## src/rtl/mc_pkg.sv

```systemverilog
// mc_pkg -- shared encodings for the multi-cycle MIPS-subset controller.
// Holds the FSM state enum, ALU operation codes, opcode/funct constants,
// datapath select encodings and the instruction class produced by the
// decoder.
// Optional feature: MC_CTRL_JUMP_EN makes jal and jr legal instructions.
package mc_pkg;

    typedef enum logic [2:0] {
        S_RESET  = 3'd0,
        S_FETCH  = 3'd1,
        S_DECODE = 3'd2,
        S_EXEC   = 3'd3,
        S_MEM    = 3'd4,
        S_WB     = 3'd5
    } state_t;

    // ALU select
    localparam logic [2:0] ZERO_OP = 3'b000;
    localparam logic [2:0] ADD_OP  = 3'b001;
    localparam logic [2:0] SUB_OP  = 3'b010;
    localparam logic [2:0] ORR_OP  = 3'b011;

    // Opcodes IR[31:26]
    localparam logic [5:0] OP_RTYPE = 6'b000000;
    localparam logic [5:0] OP_J     = 6'b000010;
    localparam logic [5:0] OP_JAL   = 6'b000011;
    localparam logic [5:0] OP_BEQ   = 6'b000100;
    localparam logic [5:0] OP_ORI   = 6'b001101;
    localparam logic [5:0] OP_LUI   = 6'b001111;
    localparam logic [5:0] OP_LW    = 6'b100011;
    localparam logic [5:0] OP_SW    = 6'b101011;

    // Funct codes IR[5:0] for R-type
    localparam logic [5:0] FN_JR   = 6'b001000;
    localparam logic [5:0] FN_ADDU = 6'b100001;
    localparam logic [5:0] FN_SUBU = 6'b100011;

    // Immediate extension select
    localparam logic [1:0] EXT_ZERO = 2'b00;
    localparam logic [1:0] EXT_SIGN = 2'b01;
    localparam logic [1:0] EXT_LUI  = 2'b10;

    // Next-PC select
    localparam logic [1:0] PC_PLUS4  = 2'b00;
    localparam logic [1:0] PC_BRANCH = 2'b01;
    localparam logic [1:0] PC_JUMP   = 2'b10;
    localparam logic [1:0] PC_RS     = 2'b11;

    // Destination register select
    localparam logic [1:0] DST_RT = 2'b00;
    localparam logic [1:0] DST_RD = 2'b01;
    localparam logic [1:0] DST_RA = 2'b10;

    // Write-data select
    localparam logic [1:0] WD_ALU = 2'b00;
    localparam logic [1:0] WD_MEM = 2'b01;
    localparam logic [1:0] WD_PC4 = 2'b10;

    // Instruction classes; anything unrecognised becomes CL_NOP.
    typedef enum logic [3:0] {
        CL_NOP  = 4'd0,
        CL_ADDU = 4'd1,
        CL_SUBU = 4'd2,
        CL_ORI  = 4'd3,
        CL_LUI  = 4'd4,
        CL_LW   = 4'd5,
        CL_SW   = 4'd6,
        CL_BEQ  = 4'd7,
        CL_J    = 4'd8,
        CL_JAL  = 4'd9,
        CL_JR   = 4'd10
    } iclass_t;

endpackage

```

## src/rtl/mc_ctrl_decode.sv

```systemverilog
// mc_ctrl_decode -- combinational opcode/funct to instruction-class decoder.
// Ports:
//   op     in  6  IR[31:26]
//   funct  in  6  IR[5:0]
//   iclass out    decoded instruction class (CL_NOP for anything undefined)
// Optional feature: MC_CTRL_JUMP_EN enables decoding of jal and jr; without
// it both fall through to CL_NOP.
module mc_ctrl_decode
    import mc_pkg::*;
(
    input  logic [5:0] op,
    input  logic [5:0] funct,
    output iclass_t    iclass
);

    always_comb begin
        iclass = CL_NOP;
        unique case (op)
            OP_RTYPE: begin
                unique case (funct)
                    FN_ADDU: iclass = CL_ADDU;
                    FN_SUBU: iclass = CL_SUBU;
`ifdef MC_CTRL_JUMP_EN
                    FN_JR:   iclass = CL_JR;
`endif
                    default: iclass = CL_NOP;
                endcase
            end
            OP_ORI:  iclass = CL_ORI;
            OP_LUI:  iclass = CL_LUI;
            OP_LW:   iclass = CL_LW;
            OP_SW:   iclass = CL_SW;
            OP_BEQ:  iclass = CL_BEQ;
            OP_J:    iclass = CL_J;
`ifdef MC_CTRL_JUMP_EN
            OP_JAL:  iclass = CL_JAL;
`endif
            default: iclass = CL_NOP;
        endcase
    end

endmodule

```

## src/rtl/mc_ctrl.sv

```systemverilog
// mc_ctrl -- multi-cycle controller FSM for a small MIPS subset
// (addu, subu, ori, lui, lw, sw, beq, j; jal/jr optional).
// Ports:
//   clk, reset_n         clock, asynchronous active-low reset
//   op, funct, zero      instruction fields and branch equality flag
//   alu_op, alu_src_b, ext_op              ALU controls
//   ir_write, pc_write, mem_write, reg_write  write strobes
//   pc_src, reg_dst, wd_sel                datapath selects
//   state                current FSM state (debug)
// Optional feature: define MC_CTRL_JUMP_EN to make jal and jr legal.
// All outputs are Moore-style decodes of (state, instruction class); only
// the beq branch strobe also looks at zero.
module mc_ctrl
    import mc_pkg::*;
(
    input  logic       clk,
    input  logic       reset_n,
    input  logic [5:0] op,
    input  logic [5:0] funct,
    input  logic       zero,
    output logic [2:0] alu_op,
    output logic       alu_src_b,
    output logic [1:0] ext_op,
    output logic       ir_write,
    output logic       pc_write,
    output logic       mem_write,
    output logic       reg_write,
    output logic [1:0] pc_src,
    output logic [1:0] reg_dst,
    output logic [1:0] wd_sel,
    output logic [2:0] state
);

    state_t  state_reg;
    state_t  state_next;
    iclass_t iclass;

    mc_ctrl_decode u_decode (
        .op     (op),
        .funct  (funct),
        .iclass (iclass)
    );

    // State register
    always_ff @(posedge clk or negedge reset_n) begin
        if (!reset_n) begin
            state_reg <= S_RESET;
        end else begin
            state_reg <= state_next;
        end
    end

    // Next-state logic
    always_comb begin
        state_next = S_FETCH;
        unique case (state_reg)
            S_RESET:  state_next = S_FETCH;
            S_FETCH:  state_next = S_DECODE;
            S_DECODE: begin
                // Single-cycle jumps and no-ops return straight to fetch.
                unique case (iclass)
                    CL_NOP, CL_J, CL_JAL, CL_JR: state_next = S_FETCH;
                    default:                     state_next = S_EXEC;
                endcase
            end
            S_EXEC: begin
                unique case (iclass)
                    CL_LW, CL_SW:                   state_next = S_MEM;
                    CL_ADDU, CL_SUBU, CL_ORI, CL_LUI: state_next = S_WB;
                    default:                        state_next = S_FETCH;
                endcase
            end
            S_MEM:    state_next = (iclass == CL_LW) ? S_WB : S_FETCH;
            S_WB:     state_next = S_FETCH;
            default:  state_next = S_RESET;
        endcase
    end

    // Output decode
    always_comb begin
        alu_op    = ZERO_OP;
        alu_src_b = 1'b0;
        ext_op    = EXT_ZERO;
        ir_write  = 1'b0;
        pc_write  = 1'b0;
        mem_write = 1'b0;
        reg_write = 1'b0;
        pc_src    = PC_PLUS4;
        reg_dst   = DST_RT;
        wd_sel    = WD_ALU;
        unique case (state_reg)
            S_FETCH: begin
                ir_write = 1'b1;
                pc_write = 1'b1;
                pc_src   = PC_PLUS4;
            end
            S_DECODE: begin
                unique case (iclass)
                    CL_J: begin
                        pc_write = 1'b1;
                        pc_src   = PC_JUMP;
                    end
                    CL_JAL: begin
                        // Link and jump in one cycle: $31 <= PC+4.
                        pc_write  = 1'b1;
                        pc_src    = PC_JUMP;
                        reg_write = 1'b1;
                        reg_dst   = DST_RA;
                        wd_sel    = WD_PC4;
                    end
                    CL_JR: begin
                        pc_write = 1'b1;
                        pc_src   = PC_RS;
                    end
                    default: ;
                endcase
            end
            S_EXEC: begin
                unique case (iclass)
                    CL_ADDU: alu_op = ADD_OP;
                    CL_SUBU: alu_op = SUB_OP;
                    CL_ORI: begin
                        alu_op    = ORR_OP;
                        alu_src_b = 1'b1;
                        ext_op    = EXT_ZERO;
                    end
                    CL_LUI: begin
                        // rs reads $0, so OR with the shifted immediate
                        // yields imm << 16.
                        alu_op    = ORR_OP;
                        alu_src_b = 1'b1;
                        ext_op    = EXT_LUI;
                    end
                    CL_LW, CL_SW: begin
                        alu_op    = ADD_OP;
                        alu_src_b = 1'b1;
                        ext_op    = EXT_SIGN;
                    end
                    CL_BEQ: begin
                        alu_op   = SUB_OP;
                        pc_write = zero;
                        pc_src   = PC_BRANCH;
                    end
                    default: ;
                endcase
            end
            S_MEM: begin
                mem_write = (iclass == CL_SW);
            end
            S_WB: begin
                unique case (iclass)
                    CL_ADDU, CL_SUBU: begin
                        reg_write = 1'b1;
                        reg_dst   = DST_RD;
                        wd_sel    = WD_ALU;
                    end
                    CL_ORI, CL_LUI: begin
                        reg_write = 1'b1;
                        reg_dst   = DST_RT;
                        wd_sel    = WD_ALU;
                    end
                    CL_LW: begin
                        reg_write = 1'b1;
                        reg_dst   = DST_RT;
                        wd_sel    = WD_MEM;
                    end
                    default: ;
                endcase
            end
            default: ;
        endcase
    end

    assign state = state_reg;

endmodule

```

## config.mk

```make
export PLATFORM = asap7
export DESIGN_NAME = mc_ctrl
export DESIGN_NICKNAME = d
export VERILOG_FILES = /design/src/rtl/mc_pkg.sv /design/src/rtl/mc_ctrl_decode.sv /design/src/rtl/mc_ctrl.sv
export SDC_FILE = /design/constraint.sdc
export NUM_CORES = 1
export LEC_CHECK = 0
export ABC_AREA = 0
export BUFFER_PORTS_ARGS = -buffer_cell BUFx2_ASAP7_75t_R
export CAP_MARGIN = 20
export CORE_MARGIN = 1
export CORE_UTILIZATION = 48
export CORNER = BC
export CTS_CLUSTER_DIAMETER = 50
export CTS_CLUSTER_SIZE = 16
export DETAILED_ROUTE_END_ITERATION = 7
export GPL_TIMING_DRIVEN = 0
export MAX_ROUTING_LAYER = M5
export PLACE_DENSITY = 0.82
export SKIP_LAST_GASP = 1
export SYNTH_ARGS = -nofsm -noshare
export SYNTH_HDL_FRONTEND = slang
export SYNTH_HIERARCHICAL = 1
export SYNTH_MINIMUM_KEEP_SIZE = 0
export SYNTH_SLANG_ARGS = --single-unit
```

## constraint.sdc

```tcl
# times in ps, capacitances in fF
create_clock -name clk -period 250 [get_ports clk]
set_clock_uncertainty 10 [all_clocks]
set_input_delay 25 -clock clk [delete_from_list [all_inputs] [get_ports clk]]
set_output_delay 25 -clock clk [all_outputs]
set_load 2 [all_outputs]
```

==> impl_metrics.csv, run 1 <==
group,metric,value,unit
drt,wl_m4,13,um
pwr,p_per_area,8040,mW/mm^2
setup_path,path_class,"in -> out",
cts,clock_path_buffers,2,
cts,cts-root-buf,"BUFx2",
floorplan,die_h,6.45,um
cts,htreeDepth,1,
drt,vias,976,
cts,clkLatencyLatePin,25,ps
setup_path,start_kind,"input pin",
timing,maxSlewHeadroom,86.1,%
setup_path,worstPathRequired,215,ps
cells_and_area,final_layout_size_suffix_gt1_share,60.9,%
drt,wl_m2,82,um
setup_path,cp_cell_sequence,"BUFx2 > OR3x1 > OR4x1 > OR3x1 > OAI21x1 > OR2x6 > AND5x1 > AO211x2 > BUFx2",
cells_and_area,stdcell_count,165,
drt,wire_per_inst,1.36,um
cells_and_area,synthToLayoutAreaGrowth,48.1,%
synth,synth_top_area_cell,"DFFASRHQNx1",
drt,drt_first_iter_violations,22,
drt,vias_per_cell,5.92,
cells_and_area,nets,149,
synth,synth-compound-area-share,25.7,%
grt,grtUsageTotal,8.92,%
synth,synth_top_area_share,11.9,%
synth,synth_comb_area_leader,"simple AND/OR/NAND/NOR gates",
drt,first_pass_iters,3,
floorplan,die_area,41.6,um^2
synth,syn-instance-count,87,
grt,grtUsagem2,13.6,%
synth,synth_area_leaders,"DFFASRHQNx1 12%, AND2x2 10%, AND3x1 7.4%",
synth,synth_fa_ha_area_share,0,%
floorplan,die-width,6.45,um
cells_and_area,final_common_cell,"BUFx2",
placed_design,gp_congestion,0.537,
grt,grt_pass1_vias,966,
timing,finalHoldViolations,0,
drt,final_antenna_net_count,0,
floorplan,num_rows,16,
cts,cts_tree,"built",
flow_run,maxCapViolations,0,
placed_design,placed_cells,153,
cts,cts-buffers-inserted,3,
min_path,hold_class,"in -> async",
floorplan,io_pins,34,
synth,syn_area_per_cell,0.109,um^2
cells_and_area,final_cell_mix,"35 x BUFx2, 12 x INVx1, 11 x BUFx3",
cts,cts.sink_count,3,
timing,fin_crit,246,ps
drt,dr_wl_m3,116,um
synth,ys.warnings.count,33,
floorplan,initial_core_util,50.4,%
timing,worstMarginPinSlew,44.5,ps
grt,m4_usage,1.92,%
placed_design,io_buffers,32,
synth,synth_cell_type_count,34,
grt,busiest_layer,"M3",
synth,ys_seq_area_share,11.9,%
pwr,p_leak,10.0,nW
timing,slew_violations,0,
cells_and_area,largest_register_ffs,3,
synth,synth_seq_cells,3,
grt,overflow,0,
synth,synth_ff_type,"DFFASRHQNx1",
synth,async_flop_share,100,%
timing,max_freq,4.06,GHz
setup_path,timing.critical_path.buf_inv,2,
synth,synth_xor_area_share,5.05,%
timing,min_period_over_period,98.5,%
grt,grt_max_degree,11,
pwr,ir_worst_vdd,3.63,mV
synth,synth_area,9.52,um^2
drt,drc,0,
status,outcome,"finished clean",
setup_path,cpMaxStageDelayCell,"OR4x1",
drt,wl,225,um
setup_path,crit_family,"simple AND/OR/NAND/NOR gates",
placed_design,dp_hpwl,185,um
setup_path,critPathMaxStageDelay,31,ps
cells_and_area,antenna_cells,0,
setup_path,worstPathMaxFanout,3,
synth,synth-simple-area-share,42.7,%
grt,grt_first_pass_wirelength,380,um
floorplan,core_area,18.9,um^2
cells_and_area,final_util,74.6,%
cts,clk_pin_slew,7,ps
setup_path,endpoint_kind,"output port",
grt,use_m3,14.5,%
timing,setup_viol,0,
setup_path,arrival,211,ps
[cells by family after synthesis]
kind of cell / after synthesis
buffers and inverters: 20
XOR/XNOR: 3
AND/OR/NAND/NOR: 41
AO/OA/AOI/OAI: 18
other: 2
flip-flops: 3
[path summary, 6_finish.rpt]
kind                       startpoint         to  slack [ps]  cells past startpoint
max in group asynchronous     reset_n   state[1]         213                      3
max reg2reg                  state[0]   state[2]         100                      3
min in group clk                op[4]   state[2]          49                      5
min                           reset_n   state[0]           6                      3
min reg2reg                  state[0]   state[0]          52                      1
max                             op[5]  reg_write           4                      9
[cell usage after synthesis, types with 3 or more instances]
library cell  count
INVx1            12
AND2x2           11
AND3x1            8
AND4x1            6
OA21x2            4
AND5x1            3
AO211x2           3
DFFASRHQNx1       3
[metrics by stage]
step | setup TNS (ps) | instance area, um^2 | power (mW) | setup WS, ps | hold WS [ps]
floorplan | 0 | 9.61 | 0.0604 | 27.7 | -1.90
global placement | -9.26 | 12.9 | 0.0781 | -7.16 | 9.31
detailed placement | -15.2 | 12.9 | 0.0786 | -8.46 | 9.18
CTS | -0.478 | 13.9 | 0.112 | -0.478 | 5.18
global route | -0.469 | 14.1 | 0.119 | -0.469 | 5.13
finish | 0 | 14.1 | 0.113 | 3.74 | 5.75
[repair_timing]
action                     CTS  global route
hold endpoints to repair     3             0
setup buffers                5             2
gates cloned                 0             0
resized for setup            1             7
hold buffers                 2             0
setup endpoints to repair    3             5
pin swaps                    3             5
[area by class of cell]
type	count	area [um^2]
sequential	3	1.14
tap	32	0.933
inverter	14	0.656
buffer	5	0.496
timing repair buffer	41	3.28
multi-input combinational	62	7.13
fill	108	4.80
clock buffer	4	0.292
tie	4	0.175
[routing by layer]
metal  share of wire (%)  up-vias
M4                   5.8       20
M5                   5.8        0
M6                     0        0
M2                    36      502
M1                     -      398
M7                     0        -
M3                    52       56
[power by group]
| group | switching [mW] | leakage (nW) | internal, mW |
|---|---|---|---|
| Sequential | 0.00404 | 0.346 | 0.0177 |
| Combinational | 0.0288 | 9.48 | 0.0322 |
| Clock | 0.00970 | 0.174 | 0.0209 |
| Total | 0.0426 | 10.0 | 0.0708 |
[worst reg2reg max path, delay by kind of cell (launching register included)]
kind	cells	stage delay, ps
AND/OR/NAND/NOR	2	53
AO/OA/AOI/OAI	1	19
flip-flops	1	54
(Power assumes the default switching activity.)
==> run 2: changes to the inputs <==
--- a/config.mk
+++ b/config.mk
@@ -17,6 +17,7 @@
 export GPL_TIMING_DRIVEN = 0
 export MAX_ROUTING_LAYER = M5
 export PLACE_DENSITY = 0.82
+export REMOVE_ABC_BUFFERS = 1
 export SKIP_LAST_GASP = 1
 export SYNTH_ARGS = -nofsm -noshare
 export SYNTH_HDL_FRONTEND = slang
==> constraint.sdc (replaced) <==
# times in ps, capacitances in fF
create_clock -name clk -period 250 [get_ports clk]
set_clock_uncertainty 10 [all_clocks]
set_input_delay 0 -clock clk [delete_from_list [all_inputs] [get_ports clk]]
set_output_delay 0 -clock clk [all_outputs]
set_load 2 [all_outputs]
==> run 2 against run 1 <==
Compared with the run above: hold slack got worse by 1.2 ps; utilization down 6.8 points; highest routed layer unchanged; routed wire length shrank 0.89%; critical path type unchanged; sequential power grew 5%; global-route usage shrank 0.30 points; combinational power is 9.7% lower; critical endpoint unchanged; final cell count is 6.1% lower; first-iteration DRC count decreased by 36%; final area shrank 9.1%.
==> impl_metrics.csv, run 2 (same netlist as run 1, synthesis figures left out) <==
group,metric,value,unit
min_path,hold_class,"in -> async",
grt,grt_first_pass_wirelength,368,um
cells_and_area,antenna_cells,0,
cells_and_area,nets,139,
drt,vias,944,
placed_design,post-place-ws,25.9,ps
setup_path,start_kind,"input pin",
placed_design,dp_hpwl,180,um
placed_design,gp_congestion,0.537,
cts,cts_tree,"built",
timing,fin_crit,225,ps
cts,clkLatencyLatePin,25,ps
cells_and_area,multi_input_area,7.00,um^2
cells_and_area,final_layout_size_suffix_gt1_share,56.9,%
setup_path,ff2ff_setup_slack,92,ps
setup_path,arrival,215,ps
timing,min_period_over_period,89.9,%
grt,grt_max_degree,14,
setup_path,reg2reg_from,"state[2]",
cts,cts-root-buf,"BUFx2",
floorplan,die-width,6.45,um
setup_path,timing.critical_path.buf_inv,2,
timing,setup_viol,0,
setup_path,crit_top_cell,"BUFx2",
floorplan,io_pins,34,
cells_and_area,synthToLayoutAreaGrowth,34.6,%
timing,maxSlewHeadroom,77.6,%
cts,htreeDepth,1,
grt,grt_pass1_vias,915,
setup_path,worstPathRequired,240,ps
status,outcome,"finished clean",
setup_path,crit_family,"simple AND/OR/NAND/NOR gates",
grt,overflow,0,
floorplan,initial_core_util,50.4,%
setup_path,cpMaxStageDelayCell,"AO22x1",
setup_path,crit_cells,9,
setup_path,r2r_cells,3,
timing,finalSetupTns,0,ps
drt,wl,223,um
drt,first_pass_iters,3,
cells_and_area,regArea,1.14,um^2
cts,clk_pin_slew,8,ps
cts,clock_path_buffers,2,
drt,wire_per_inst,1.44,um
setup_path,r2r_end,"state[2]",
cells_and_area,final_util,67.8,%
cts,cts-buffers-inserted,3,
timing,slew_violations,0,
pwr,p_per_area,8540,mW/mm^2
drt,drc,0,
floorplan,die_area,41.6,um^2
timing,setup_slack,25.2,ps
floorplan,num_rows,16,
cells_and_area,final_common_cell,"BUFx2",
drt,drt_first_iter_violations,14,
pwr,ir_worst_vdd,3.10,mV
pwr,p_leak,8.24,nW
floorplan,core_area,18.9,um^2
setup_path,endpoint_kind,"output port",
timing,worstMarginPinSlew,71.7,ps
placed_design,io_buffers,32,
setup_path,cp_cell_sequence,"BUFx2 > OR3x1 > OR4x1 > NOR2x1 > AO22x1 > OR2x4 > AND5x1 > AO211x2 > BUFx2",
cells_and_area,fillCellCount,100,
drt,vias_per_cell,6.09,
cells_and_area,largest_register_ffs,3,
timing,max_freq,4.45,GHz
cts,cts.sink_count,3,
flow_run,maxCapViolations,0,
drt,final_antenna_net_count,0,
floorplan,die_h,6.45,um
setup_path,critPathMaxStageDelay,39,ps
timing,finalHoldViolations,0,
cells_and_area,final_cell_mix,"40 x BUFx2, 12 x INVx1, 11 x AND2x2",
timing,rsz0062_at_grt,"no",
grt,grtUsageTotal,8.62,%
setup_path,path_class,"in -> out",
timing,hold_ws,4.59,ps
setup_path,worstPathMaxFanout,10,
run 2: how the worst max path moves through the flow:
stage                     startpoint   endpoint  slack, ps
after detailed placement       op[0]  reg_write         26
after global placement         op[3]  reg_write         28
after global routing           op[0]  reg_write         21
final                          op[0]  reg_write         25
after CTS                      op[0]  reg_write         26
after floorplan                op[0]  reg_write         65
run 2: power by group:
group | internal [mW] | total (mW) | switching, mW | leakage [nW]
Sequential | 0.0177 | 0.0228 | 0.00510 | 0.346
Combinational | 0.0281 | 0.0552 | 0.0270 | 7.72
Clock | 0.0209 | 0.0315 | 0.0106 | 0.174
run 2: layout make-up:
cell class	count	area share, %
Tie cell	4	1.37
Clock buffer	4	2.28
Sequential cell	3	8.87
Timing Repair Buffer	36	20.5
Inverter	14	5.12
Multi-Input combinational cell	62	54.6
Tap cell	32	7.28
run 2: per-stage QoR:
step                      power [mW]  cell area [um^2]  std cells
after floorplan               0.0583              8.97         83
after global placement        0.0760              12.2        147
after detailed placement      0.0765              12.2        147
after CTS                      0.109              12.8        155
after global routing           0.114              12.8        155
final                          0.109              12.8        155
run 2: what timing repair did:
item,4_1_cts,5_1_grt
setup buffers,0,0
hold buffers,4,0
endpoints found under the hold margin,3,0
gates resized for setup,0,0
run 2: layer usage:
metal	up-vias	global-route usage [%]	routed length, um
M1	378	-	-
M2	482	13.8	81
M3	62	13.2	111
M4	22	1.62	13
M5	0	3.62	17
M6	0	-	0
M7	-	-	0
run 2: worst min-delay path: cells and delay by family:
family / cells / cell delay, ps
buffers and inverters: 5 / 60
==> run 3: changes to the inputs <==
--- a/config.mk
+++ b/config.mk
@@ -9,14 +9,14 @@
 export BUFFER_PORTS_ARGS = -buffer_cell BUFx2_ASAP7_75t_R
 export CAP_MARGIN = 20
 export CORE_MARGIN = 1
-export CORE_UTILIZATION = 48
+export CORE_UTILIZATION = 42
 export CORNER = BC
 export CTS_CLUSTER_DIAMETER = 50
 export CTS_CLUSTER_SIZE = 16
 export DETAILED_ROUTE_END_ITERATION = 7
 export GPL_TIMING_DRIVEN = 0
 export MAX_ROUTING_LAYER = M5
-export PLACE_DENSITY = 0.82
+export PLACE_DENSITY = 0.74
 export REMOVE_ABC_BUFFERS = 1
 export SKIP_LAST_GASP = 1
 export SYNTH_ARGS = -nofsm -noshare
@@ -24,3 +24,4 @@
 export SYNTH_HIERARCHICAL = 1
 export SYNTH_MINIMUM_KEEP_SIZE = 0
 export SYNTH_SLANG_ARGS = --single-unit
+export TNS_END_PERCENT = 100
==> run 3 against run 2 <==
Compared with the run above: first-iteration DRC count decreased by 71%; clock-buffer cell count is the same; non-clock buffer count did not move; critical path type unchanged; highest routed layer unchanged.
==> impl_metrics.csv, run 3 (same netlist as run 1, synthesis figures left out) <==
group,metric,value,unit
status,outcome,"finished clean",
grt,grt_max_degree,14,
pwr,p_per_area,8350,mW/mm^2
min_path,hold_class,"in -> async",
setup_path,arrival,215,ps
timing,worstMarginPinSlew,69.0,ps
timing,fin_crit,225,ps
grt,overflow,0,
pwr,total_power,0.107,mW
timing,min_period_over_period,90.1,%
floorplan,num_rows,17,
setup_path,reg2reg_from,"state[2]",
cts,cts_tree,"built",
cts,cts-buffers-inserted,3,
cells_and_area,final_util,59.7,%
cells_and_area,synthToLayoutAreaGrowth,35.2,%
timing,finalHoldViolations,0,
timing,max_freq,4.44,GHz
cts,clkLatencyLatePin,25,ps
drt,vias_per_cell,5.83,
placed_design,placed_cells,149,
cells_and_area,stdcell_count,157,
drt,wire_per_inst,1.35,um
floorplan,die_area,45.7,um^2
floorplan,die_h,6.76,um
cts,clock_path_buffers,2,
placed_design,post-place-ws,25.4,ps
setup_path,start_kind,"input pin",
placed_design,io_buffers,32,
grt,grt_pass1_vias,922,
drt,wl_m4,21,um
placed_design,gp_congestion,0.511,
drt,first_pass_iters,2,
drt,dr_wl_m3,93,um
timing,rsz0062_at_grt,"no",
grt,grt_first_pass_wirelength,351,um
setup_path,cpMaxStageDelayCell,"AO22x1",
pwr,p_leak,8.24,nW
setup_path,worstPathRequired,240,ps
drt,wl,212,um
drt,vias,915,
cts,clk_pin_slew,7,ps
cts,cts-root-buf,"BUFx2",
timing,setup_viol,0,
cells_and_area,nets,139,
cells_and_area,final_common_cell,"BUFx2",
grt,grtUsageTotal,7.84,%
setup_path,path_class,"in -> out",
placed_design,dp_hpwl,177,um
setup_path,crit_top_cell,"BUFx2",
cts,cts.sink_count,3,
drt,drt_first_iter_violations,4,
cts,cts_resized,0,
drt,drc,0,
cells_and_area,final_layout_size_suffix_gt1_share,56.9,%
setup_path,ff2ff_setup_slack,91,ps
floorplan,die-width,6.76,um
cells_and_area,largest_register_ffs,3,
drt,topRoutingLayerUsed,"M5",
floorplan,core_area,21.6,um^2
pwr,ir_worst_vdd,2.77,mV
timing,slew_violations,0,
setup_path,cp_cell_sequence,"BUFx2 > OR3x1 > OR4x1 > NOR2x1 > AO22x1 > OR2x4 > AND5x1 > AO211x2 > BUFx2",
flow_run,maxCapViolations,0,
cells_and_area,antenna_cells,0,
setup_path,r2r_end,"state[2]",
setup_path,r2r_cells,3,
floorplan,io_pins,34,
floorplan,initial_core_util,44.2,%
timing,finalSetupTns,0,ps
drt,wl_m2,74,um
drt,final_antenna_net_count,0,
cells_and_area,fillCellCount,134,
timing,maxSlewHeadroom,78.4,%
setup_path,critPathMaxStageDelay,40,ps
timing,setup_slack,24.8,ps
setup_path,endpoint_kind,"output port",
cells_and_area,final_cell_mix,"40 x BUFx2, 12 x INVx1, 11 x AND2x2",
setup_path,worstPathMaxFanout,10,
cts,htreeDepth,1,
run 3: per-layer routing:
| layer | vias up | global-route usage, % |
|---|---|---|
| M7 | - | - |
| M6 | 0 | - |
| M5 | 0 | 4.04 |
| M4 | 26 | 2.79 |
| M3 | 61 | 10.7 |
| M2 | 450 | 12.3 |
| M1 | 378 | - |
run 3: stage by stage:
| step | cell area [um^2] | hold slack (ps) |
|---|---|---|
| CTS | 12.9 | 3.04 |
| floorplan | 8.97 | -26.9 |
| global route | 12.9 | 4.30 |
| global placement | 12.3 | -15.5 |
| detailed placement | 12.3 | -15.3 |
| finish | 12.9 | 3.46 |
run 3: timing repair:
action	CTS	global route
endpoints found under the setup margin	0	0
setup buffers	0	0
hold endpoints to repair	3	0
hold buffers	4	0
run 3: power by group:
part / internal (mW) / switching, mW
registers: 0.0177 / 0.00495
logic: 0.0281 / 0.0268
clock network: 0.0208 / 0.00904
total: 0.0667 / 0.0408
run 3: worst max-delay path: cells and delay by family:
kind | cells | cell delay, ps
AND/OR/NAND/NOR | 5 | 126
buffers and inverters | 2 | 30
AO/OA/AOI/OAI | 2 | 57
run 3: layout make-up:
cell class	count	area (um^2)	share of cell area, %
flip-flops and latches	3	1.14	8.83
repair buffers	36	2.62	20.4
well taps	34	0.991	7.70
tie cells	4	0.175	1.36
clock buffers	4	0.292	2.27
inverters	14	0.656	5.10
multi-input cells	62	7.00	54.4
run 3: how the worst max path moves through the flow:
stage          startpoint   endpoint  slack (ps)  depth (start not counted)
2_1_floorplan       op[0]  reg_write          65                          7
3_3_place_gp        op[0]  reg_write          27                          9
3_5_place_dp        op[0]  reg_write          25                          9
4_1_cts             op[0]  reg_write          26                          9
5_1_grt             op[0]  reg_write          19                          9
6_report            op[0]  reg_write          25                          9
